**src/rtl/pwm_pkg.sv**
```systemverilog
// Shared definitions for the PWM fade sequencer.
// Duty width default and FSM state encoding.
package pwm_pkg;

  localparam int DUTY_W_DEF = 4;

  typedef enum logic [1:0] {
    IDLE      = 2'd0,
    RAMP_UP   = 2'd1,
    HOLD      = 2'd2,
    RAMP_DOWN = 2'd3
  } state_t;

endpackage

```
**src/rtl/step_tick_gen.sv**
```systemverilog
// Step tick generator: one tick every STEP_CYCLES clocks while enabled.
// The counter is held at zero whenever en is low.
module step_tick_gen #(
  parameter int STEP_CYCLES = 16
) (
  input  logic clk,
  input  logic rst_n,
  input  logic en,
  output logic tick
);

  localparam int CW = (STEP_CYCLES > 1) ? $clog2(STEP_CYCLES) : 1;
  localparam logic [CW-1:0] LAST = CW'(STEP_CYCLES - 1);

  logic [CW-1:0] count;

  always_ff @(posedge clk or negedge rst_n) begin
    if (!rst_n) begin
      count <= '0;
    end else if (!en || count == LAST) begin
      count <= '0;
    end else begin
      count <= count + CW'(1);
    end
  end

  assign tick = en && (count == LAST);

endmodule

```
**src/rtl/pwm_fade_ctrl.sv**
```systemverilog
// Fade envelope sequencer feeding duty_cycle of the PWM block.
// Ramp up to a latched peak, hold, ramp down, then stop or loop.
module pwm_fade_ctrl
  import pwm_pkg::*;
#(
  parameter int DUTY_W      = DUTY_W_DEF,
  parameter int STEP_CYCLES = 16,
  parameter int HOLD_STEPS  = 4
) (
  input  logic              clk,
  input  logic              rst_n,
  input  logic              start,
  input  logic              stop,
  input  logic              loop,
  input  logic [DUTY_W-1:0] target_max,
  output logic [DUTY_W-1:0] duty_cycle,
  output logic              busy,
  output logic              done
);

  localparam int HW = (HOLD_STEPS > 1) ? $clog2(HOLD_STEPS) : 1;
  localparam logic [HW-1:0] HOLD_LAST =
    HW'((HOLD_STEPS > 0) ? HOLD_STEPS - 1 : 0);
  localparam state_t PEAK_NEXT =
    (HOLD_STEPS == 0) ? RAMP_DOWN : HOLD;

  state_t            state, state_nxt;
  logic [DUTY_W-1:0] duty_nxt;
  logic [DUTY_W-1:0] max_r, max_nxt;
  logic [HW-1:0]     hold_cnt, hold_nxt;
  logic              stop_pend, pend_nxt;
  logic              done_nxt;
  logic              tick;

  assign busy = (state != IDLE);

  step_tick_gen #(
    .STEP_CYCLES(STEP_CYCLES)
  ) u_tick (
    .clk  (clk),
    .rst_n(rst_n),
    .en   (busy),
    .tick (tick)
  );

  always_ff @(posedge clk or negedge rst_n) begin
    if (!rst_n) begin
      state      <= IDLE;
      duty_cycle <= '0;
      max_r      <= '0;
      hold_cnt   <= '0;
      stop_pend  <= 1'b0;
      done       <= 1'b0;
    end else begin
      state      <= state_nxt;
      duty_cycle <= duty_nxt;
      max_r      <= max_nxt;
      hold_cnt   <= hold_nxt;
      stop_pend  <= pend_nxt;
      done       <= done_nxt;
    end
  end

  always_comb begin
    state_nxt = state;
    duty_nxt  = duty_cycle;
    max_nxt   = max_r;
    hold_nxt  = hold_cnt;
    pend_nxt  = stop_pend;
    done_nxt  = 1'b0;
    unique case (state)
      IDLE: begin
        if (start && !stop) begin
          max_nxt = target_max;
          if (target_max == '0) begin
            done_nxt = 1'b1;
          end else begin
            state_nxt = RAMP_UP;
          end
        end
      end
      RAMP_UP: begin
        // stop outranks a coincident tick; duty holds on that edge
        if (stop) begin
          if (duty_cycle == '0) begin
            state_nxt = IDLE;
            done_nxt  = 1'b1;
            pend_nxt  = 1'b0;
          end else begin
            state_nxt = RAMP_DOWN;
            pend_nxt  = 1'b1;
          end
        end else if (tick) begin
          duty_nxt = duty_cycle + DUTY_W'(1);
          if (duty_nxt == max_r) begin
            state_nxt = PEAK_NEXT;
            hold_nxt  = '0;
          end
        end
      end
      HOLD: begin
        if (stop) begin
          state_nxt = RAMP_DOWN;
          pend_nxt  = 1'b1;
        end else if (tick) begin
          hold_nxt = hold_cnt + HW'(1);
          if (hold_cnt == HOLD_LAST) begin
            state_nxt = RAMP_DOWN;
          end
        end
      end
      RAMP_DOWN: begin
        pend_nxt = stop_pend | stop;
        if (tick) begin
          duty_nxt = duty_cycle - DUTY_W'(1);
          if (duty_nxt == '0) begin
            done_nxt = 1'b1;
            if (loop && !pend_nxt) begin
              max_nxt   = target_max;
              state_nxt = (target_max == '0) ? IDLE : RAMP_UP;
            end else begin
              state_nxt = IDLE;
              pend_nxt  = 1'b0;
            end
          end
        end
      end
      default: state_nxt = IDLE;
    endcase
  end

endmodule

```
**config.mk**
```make
export PLATFORM = ihp-sg13g2
export DESIGN_NAME = pwm_fade_ctrl
export DESIGN_NICKNAME = d
export VERILOG_FILES = /design/src/rtl/pwm_pkg.sv /design/src/rtl/step_tick_gen.sv /design/src/rtl/pwm_fade_ctrl.sv
export SDC_FILE = /design/constraint.sdc
export NUM_CORES = 1
export LEC_CHECK = 0
export BUFFER_PORTS_ARGS = -buffer_cell sg13g2_buf_2
export CAP_MARGIN = 40
export CORE_AREA = 20 20 83 86
export CTS_BUF_LIST = sg13g2_buf_8
export CTS_CLUSTER_DIAMETER = 50
export CTS_CLUSTER_SIZE = 7
export DETAILED_ROUTE_END_ITERATION = 12
export DIE_AREA = 0 0 103 106
export PLACE_DENSITY = 0.73
export SKIP_CTS_REPAIR_TIMING = 1
export SYNTH_ARGS = -nofsm -noshare
export SYNTH_HDL_FRONTEND = slang
export SYNTH_SLANG_ARGS = --single-unit
```
**constraint.sdc**
```tcl
create_clock -name clk -period 1.6 [get_ports clk]
set_input_delay 0.32 -clock clk [delete_from_list [all_inputs] [get_ports clk]]
set_output_delay 0.32 -clock clk [all_outputs]
set_load 0.1 [all_outputs]
```
### Word level (Yosys, flattened, before mapping)

Index checks and enable logic that the tools add are counted.

* input bits: 9
* output and inout port bits: 6
* flip-flop bits (word level): 18

* bitwise gates (word level): 1
* add/subtract/negate cells: 4
* equal/unequal tests: 22
* muxes and demuxes: 44
* reduce and logical (&&, ||, !) cells: 21

Operator list (count)
* 2-bit two-way mux: 16
* 4-bit two-way mux: 8
* 2-bit inequality test, second input constant: 12
* 4-bit one-hot mux with 2 select lines: 2
* 1-bit two-way mux: 14
* 4-bit logical NOT: 3
* 3-bit inequality test, second input constant: 4
* 4-bit by 1-bit adder with 4-bit output, second input constant: 2
* 2-bit one-hot mux with 4 select lines: 1
* 8-bit AND reduction: 1
* 2-bit nonzero test: 4
* 2-bit == test, second input constant: 3
* 1-bit one-hot mux with 3 select lines: 2
* 6-bit AND reduction: 1
* 5-bit AND reduction: 1
* 4-bit == test: 1
* 4-bit == test, second input constant: 1
* 2-bit one-hot mux with 2 select lines: 1
* 4-bit AND reduction: 1
* 4-bit by 1-bit subtractor with 4-bit output, second input constant: 1
* 1-bit logical AND: 3
* 1-bit logical NOT: 3
* 3-bit AND reduction: 1
* 3-bit nonzero test: 1
* other kinds (5): 5

### Depth between registers and ports, before layout

Gate-level depths: netlist of run 1.

* word-level depth: 7
* mapped depth: 6
* gate-level depth less buffers: 5

### By module

From an unflattened synthesis of run 1, not the netlist that was laid out.

* cell total of the unflattened synthesis: 124
* area total of the unflattened synthesis: 1955.8 um2

By module, submodules not included
* pwm_fade_ctrl: area an instance 1649.2 um2, instances 1, cells an instance 109
* step_tick_gen: area an instance 306.6 um2, instances 1, cells an instance 15

### Worst setup path before layout of run 1

OpenSTA, ideal clock, no wires.

* path type: reg-to-reg
* start point: register duty_cycle[1]
* end point: register max_r[1]
* data arrival time: 1406 ps
* path slack: 72 ps
* required time: 1478 ps
* setup time: 122 ps
* period minus slack after synthesis: 1528 ps
* cell stages (with the launch flop): 7
* path through: dfrbpq_1 > buf_4 > nor3_1 > nand2_1 > or4_1 > o21ai_1 > mux2_1

* word-level cells in the longest chain between the ends: 4

RTL lines
* from (decl): line pwm_fade_ctrl.sv:16 `output logic [DUTY_W-1:0] duty_cycle,`
* from (signal assigned): line pwm_fade_ctrl.sv:56 `duty_cycle <= duty_nxt;`
* 4-bit by 1-bit subtractor with 4-bit output: line pwm_fade_ctrl.sv:115 `duty_nxt = duty_cycle - DUTY_W'(1);`
* 4-bit logical NOT: line pwm_fade_ctrl.sv:116 `if (duty_nxt == '0) begin`
* 2-bit inequality test (no source line)
* 5-bit AND reduction (no source line)
* to (signal assigned): line pwm_fade_ctrl.sv:57 `max_r <= max_nxt;`
* to (decl): line pwm_fade_ctrl.sv:29 `logic [DUTY_W-1:0] max_r, max_nxt;`

No other way between the ends.
A chain may end at the register's enable or synchronous reset.

### Worst setup path after layout of run 1

* start point: register duty_cycle[2]
* end point: register max_r[2]

The elaborated chain is that of the path after synthesis.

==> results.md, run 1 <==
* Status: finished clean
* Area grow syn2layout at 14.2%
* Die height at 106 um
* Part of the power in the clock network at 0.198
* Clk sink count at 18
* Worst-margin pin slew at 329 ps
* CTS H-Tree Depth at 2
* DRC at 0
* Seq/Total Area, Yosys at 0.438
* Min Hold Slack at 316 ps
* Core ar. at 3770 um^2
* Die area at 10,900 um^2
* Pint at 1.25 mW
* Layout net count at 165
* Leak Pwr at 101 nW
* Drt first-iter violations at 136
* Hold Path Origin: u_tick.count[0]$_DFF_PN0_
* Wire length on Metal4 at 190 um
* Initial Util at 0.533
* Post-route ant nets at 0
* Tot Pwr at 1.78 mW
* Sw frac at 0.299
* Reg2reg setup slack at 290 ps
* First-pass GRT wire length at 6200 um
* Final Hold Violating Endpoints at 0
* Pin count of the biggest net entering global routing at 9
* Synth top area share at 0.438
* Tmin final at 1310 ps
* Gr usage total at 0.0528
* Reg-to-reg endpoint: max_r[2]$_DFFE_PN0P_
* Psw at 532 uW
* Placed Cells at 149
* Fin Setup TNS at 0 ps
* Inserted Diodes at 0
* Vias post-DR at 1,032
* Worst skew pair latency at 140 ps
* Hold Path End: u_tick.count[0]$_DFF_PN0_
* Crit end category: register
* Max-fanout violation count at 0
* Final Cycle Share at 0.820
* Syn. warnings at 1
* Fraction of layout cells with a size suffix above 1 at 0.135
* Slew HR at 0.869
* Max Slew Vio Count at 0
* Worst-case reg-to-reg path depth at 5
* R2R Path Start: duty_cycle[2]$_DFFE_PN0P_
* Max-cap violation count at 0
* Largest cells by area after synthesis: dfrbpq_1 (44%), mux2_1 (5.4%), xnor2_1 (4.3%)
* Well tap count at 0
* Num CTS Buffers at 5
* Drt first pass iters at 4
* Syn Inst Count at 128
* Clock skew at 2.51 ps
* Clk buf depth at 2
* Mapped Nets at 137
* WL Metal3 at 1580 um
* Initial antenna violation count at 0
* Vias in the first global route at 1,020
* Metal4 Use GR at 0.00184
* Count leader, synth: dfrbpq_1
* Gr busiest metal: Metal2
* # setup viols final at 0
* Synth area leader: dfrbpq_1
* Setup CP Type: register to register
* CTS tree: built
* Clock-pin slew on the worst setup and hold paths at 30 ps
* Hpwl dp at 2930 um
* Metal2 Wirelength at 1910 um
* Seq cells post-synth at 18
* Std cell rows at 16
* GR Metal3 Demand/Resource at 0.0767
* Synthesized cell area at 2010 um^2
* Setup crit start kind: register
* Hold crit path type: register to register
* GPL Wtd Cong at 0.471
* Peak VDD IR at 2.93 mV
* Fmax at 762 MHz
* CP required at 1620 ps
* Top cells by count, synth: dfrbpq_1 (18), nor2_1 (10), inv_1 (9), nor3_1 (9)
* Avg Inst Size Synth at 15.7 um^2
* WL final at 3680 um
* Worst Hold Depth at 1
* Util after Layout at 0.609
* PortBufs at 14
* Drt wl/cell at 23.6 um
* Netlist cell types at 26
* Overflow after GRT at 0
* Finished Layout Cells at 156
* Root buffer cell: buf_8
* Top_reg_cell synth: dfrbpq_1
* Crit Path Max Fanout at 8
* RSZ-0062 raised after global routing: no
* Combinational fraction of design power at 0.303
* # IOs at 15
* Register share of total power at 0.499
* Die Span X at 103 um
* CP arrival at 1330 ps
* GR Util Metal2 at 0.143
* Power Density at 774 nW/um^2
* Vias per cell at 6.62
how the worst max path moves through the flow:
stage	depth (start not counted)	end	startpoint	slack, ps
finish	5	max_r[2]$_DFFE_PN0P_	duty_cycle[2]$_DFFE_PN0P_	290
global route	5	max_r[1]$_DFFE_PN0P_	duty_cycle[2]$_DFFE_PN0P_	170
CTS	5	max_r[2]$_DFFE_PN0P_	duty_cycle[2]$_DFFE_PN0P_	280
detailed placement	5	max_r[2]$_DFFE_PN0P_	duty_cycle[2]$_DFFE_PN0P_	300
global placement	5	max_r[1]$_DFFE_PN0P_	duty_cycle[2]$_DFFE_PN0P_	330
floorplan	6	max_r[1]$_DFFE_PN0P_	duty_cycle[1]$_DFFE_PN0P_	70
state kept, by name, indices dropped and copies added (netlist names):
signal / count
duty_cycle: 4
state: 2
stop_pend: 1
done: 1
hold_cnt: 2
max_r: 4
u_tick.count: 4
cell usage in the layout, fill, tap and decap left out:
cell type  instances
dfrbpq_1          18
buf_2             14
inv_1             11
buf_1             11
nor2_1            10
nor3_1             9
nand2_1            8
nand3_1            8
a21oi_1            7
o21ai_1            7
xor2_1             6
xnor2_1            6
nand2b_1           6
mux2_1             6
nor4_1             5
buf_8              5
nand4_1            4
or2_1              2
a221oi_1           2
and2_1             2
a21o_1             2
or4_1              2
inv_2              1
mux2_2             1
or3_1              1
nand3b_1           1
a22oi_1            1
layer usage:
layer | share of wire | vias to the layer above
Metal1 | - | 527
Metal2 | 0.52 | 469
Metal3 | 0.43 | 36
Metal4 | 0.052 | 0
Metal5 | 0 | -
power by group through the flow:
stage	clock network, mW	registers, mW	logic, mW
2_1_floorplan	0	0.902	0.394
3_3_place_gp	0	0.888	0.517
3_5_place_dp	0	0.892	0.533
4_1_cts	0.362	0.888	0.535
5_1_grt	0.381	0.905	0.583
6_report	0.352	0.888	0.538
critical path, cell delays in order, from the launching register on:
cell	delay (ps)
dfrbpq_1	250
nor3_1	180
nand2_1	100
or4_1	210
o21ai_1	230
mux2_1	220
logic make-up after synthesis:
| logic type | count (synthesis) | share of synthesized area |
|---|---|---|
| AOI/OAI and AO/OA | 19 | 0.0956 |
| muxes | 7 | 0.0640 |
| buffers and inverters | 14 | 0.0532 |
| xor gates and xnor gates | 12 | 0.0866 |
| DFF | 18 | 0.438 |
| and+or+nand+nor | 58 | 0.262 |
through the flow:
| step | setup slack, ps | instance area, um^2 |
|---|---|---|
| after floorplan | 72.3 | 2010 |
| after global placement | 327 | 2170 |
| after detailed placement | 296 | 2170 |
| after CTS | 283 | 2300 |
| after global routing | 170 | 2300 |
| final | 287 | 2300 |
layout make-up:
class | count | area (um^2)
fill | 214 | 1480
multi-input combinational | 96 | 1020
sequential | 18 | 882
timing repair buffer | 25 | 207
clock buffer | 5 | 118
inverter | 10 | 56.2
clock inverter | 2 | 10.9
Note: power is estimated with default switching activity, not from simulation.
==> inputs of run 2 (changes only) <==
PLACE_DENSITY = 0.76   (was 0.73)
clock period = 1.2 ns   (was 1.6 ns; I/O delays follow)
==> results.md, run 2 (synthesis gave the netlist of run 1 again) <==
* Clk buf depth at 2 (unchanged)
* RSZ-0062 raised after global routing: yes (was no)
* Part of the power in the clock network at 0.191 (was 0.198)
* Register share of total power at 0.473 (was 0.499)
* Max Slew Vio Count at 0 (unchanged)
* Layout net count at 175 (was 165)
* Die Span X at 103 um (unchanged)
* Worst skew pair latency at 140 ps (about the same)
* Well tap count at 0 (unchanged)
* Slowest CP cell: nand4_1 (was dfrbpq_1)
* Slew HR at 0.873 (was 0.869)
* Max-cap violation count at 0 (unchanged)
* Hpwl dp at 3040 um (was 2930 um)
* Crit path cell chain: nand4_1, buf_2, mux2_2, or3_1, buf_1, a21o_1, nand3_1 (was nor3_1, nand2_1, or4_1, o21ai_1, mux2_1)
* Hold crit path type: input port to register (was register to register)
* Initial antenna violation count at 0 (unchanged)
* Design Area, Final at 2410 um^2 (was 2300 um^2)
* # setup viols final at 1 (was 0)
* PortBufs at 14 (unchanged)
* Drt first pass iters at 4 (unchanged)
* Clock skew at 2.00 ps (was 2.51 ps)
* Drt wl/cell at 23.2 um (was 23.6 um)
* Initial Util at 0.533 (unchanged)
* Crit Path Max Fanout at 3 (was 8)
* Placed Cells at 157 (was 149)
* Commonest non-fill, non-tap cells in the layout: buf_2 (21), buf_1 (14), dfrbpq_1 (13) (was dfrbpq_1 (18), buf_2 (14), inv_1 (11), buf_1 (11), nor2_1 (10))
* Pint at 1.71 mW (was 1.25 mW)
* CTS tree: built (unchanged)
* Reg-to-reg endpoint: state[0]$_DFFE_PN0P_ (was max_r[2]$_DFFE_PN0P_)
* Status: finished, violations left (was finished clean)
* CTS H-Tree Depth at 2 (unchanged)
* Area grow syn2layout at 20.0% (was 14.2%)
* CP Capture Point: state[0]$_DFFE_PN0P_ (was max_r[2]$_DFFE_PN0P_)
* Setup crit start kind: register (unchanged)
* CP top delay family: simple AND/OR/NAND/NOR gates (unchanged)
* Leak Pwr at 98.2 nW (was 101 nW)
* Peak VDD IR at 13.2 mV (was 2.93 mV)
* Gr usage total at 0.0526 (was 0.0528)
* Post-route setup slack at -0.504 ps (was 287 ps)
* Fmax at 833 MHz (was 762 MHz)
* Vias post-DR at 1,050 (was 1,032)
* Post-route ant nets at 0 (unchanged)
* CP required at 1210 ps (was 1620 ps)
* Overflow after GRT at 0 (unchanged)
* Die area at 10,900 um^2 (unchanged)
* Buf/Inv on CP at 2 (was 0)
* Inserted Diodes at 0 (unchanged)
* Final Hold Violating Endpoints at 0 (unchanged)
* Drt first-iter violations at 64 (was 136)
* # IOs at 15 (unchanged)
* Num CTS Buffers at 5 (unchanged)
* Worst-margin pin slew at 318 ps (was 329 ps)
* Crit end category: register (unchanged)
* Vias per cell at 6.33 (was 6.62)
* Sw frac at 0.302 (was 0.299)
* Worst-case reg-to-reg path depth at 7 (was 5)
* Setup CP Type: register to register (unchanged)
* Std cell rows at 16 (unchanged)
* Power Density at 1010 nW/um^2 (was 774 nW/um^2)
* First-pass GRT wire length at 6310 um (was 6200 um)
* WL final at 3860 um (was 3680 um)
* GPL Wtd Cong at 0.480 (was 0.471)
* Fraction of layout cells with a size suffix above 1 at 0.223 (was 0.135)
* Commonest non-fill, non-tap cell in the layout: buf_2 (was dfrbpq_1)
* Fin Setup TNS at -0.504 ps (was 0 ps)
* Vias in the first global route at 1,063 (was 1,020)
* R2R Path Start: u_tick.count[1]$_DFF_PN0_ (was duty_cycle[2]$_DFFE_PN0P_)
* Die height at 106 um (unchanged)
* Slowest cell delay on critical path at 190 ps (was 250 ps)
* Tmin final at 1200 ps (was 1310 ps)
* Failing checks: negative setup slack
* Reg2reg setup slack at -0.5 ps (was 290 ps)
* Core ar. at 3770 um^2 (unchanged)
* Instance count on the critical path at 7 (was 5)
* Psw at 739 uW (was 532 uW)
* Pin count of the biggest net entering global routing at 9 (unchanged)
* Largest registers: duty_cycle (4), max_r (4), u_tick.count (4) (unchanged)
* Finished Layout Cells at 166 (was 156)
* Clk sink count at 18 (unchanged)
* Max-fanout violation count at 0 (unchanged)
* DRC at 0 (unchanged)
* Root buffer cell: buf_8 (unchanged)
* Combinational fraction of design power at 0.336 (was 0.303)
* Layout filler cell count at 200 (was 214)
* Placed Area at 2250 um^2 (was 2170 um^2)
* Clock-pin slew on the worst setup and hold paths at 30 ps (about the same)
* CP arrival at 1210 ps (was 1330 ps)
* CP startpoint: u_tick.count[1]$_DFF_PN0_ (was duty_cycle[2]$_DFFE_PN0P_)
* Final Cycle Share at 1.00 (was 0.820)
==> run 2: cell count changes in the layout (fill, tap and decap cells not counted), sizes merged <==
| cell | before | now |
|---|---|---|
| buf | 30 | 40 |
==> run 2: layout make-up <==
class / count / area (um^2) / share of cell area
Inverter: 10 / 56.2 / 0.0233
Sequential cell: 18 / 891 / 0.369
Clock inverter: 2 / 10.9 / 0.00451
Timing Repair Buffer: 35 / 292 / 0.121
Multi-Input combinational cell: 96 / 1050 / 0.434
Clock buffer: 5 / 118 / 0.0488
==> run 2: stage by stage <==
stage | hold WS (ps) | worst slack (ps) | util | power, mW
finish | 299 | -0.504 | 0.640 | 2.44
global route | 296 | -62.3 | 0.640 | 2.57
global placement | 301 | 31.6 | 0.596 | 1.92
floorplan | 283 | -76.7 | - | 1.73
detailed placement | 309 | 14.0 | 0.596 | 1.94
CTS | 293 | 10.3 | 0.630 | 2.42
==> run 2: worst min path at each step <==
| stage | cells after the start | from | endpoint |
|---|---|---|---|
| after floorplan | 1 | u_tick.count[0]$_DFF_PN0_ | u_tick.count[0]$_DFF_PN0_ |
| after global placement | 1 | duty_cycle[3]$_DFFE_PN0P_ | duty_cycle[3]$_DFFE_PN0P_ |
| after detailed placement | 1 | duty_cycle[3]$_DFFE_PN0P_ | duty_cycle[3]$_DFFE_PN0P_ |
| after CTS | 2 | target_max[2] | max_r[2]$_DFFE_PN0P_ |
| after global routing | 2 | target_max[1] | max_r[1]$_DFFE_PN0P_ |
| final | 2 | target_max[2] | max_r[2]$_DFFE_PN0P_ |
==> run 2: power groups by stage <==
stage | combinational [mW] | sequential [mW] | clock [mW]
after floorplan | 0.526 | 1.20 | 0
after global placement | 0.763 | 1.16 | 0
after detailed placement | 0.785 | 1.16 | 0
after CTS | 0.792 | 1.15 | 0.477
after global routing | 0.898 | 1.17 | 0.496
final | 0.822 | 1.16 | 0.467
==> run 2: layer usage <==
metal   vias up  wire length [um]  track usage
Metal5        -                28            0
Metal4        3               196      0.00460
Metal3       40              1590       0.0764
Metal2      467              2050        0.140
Metal1      540                 -            -
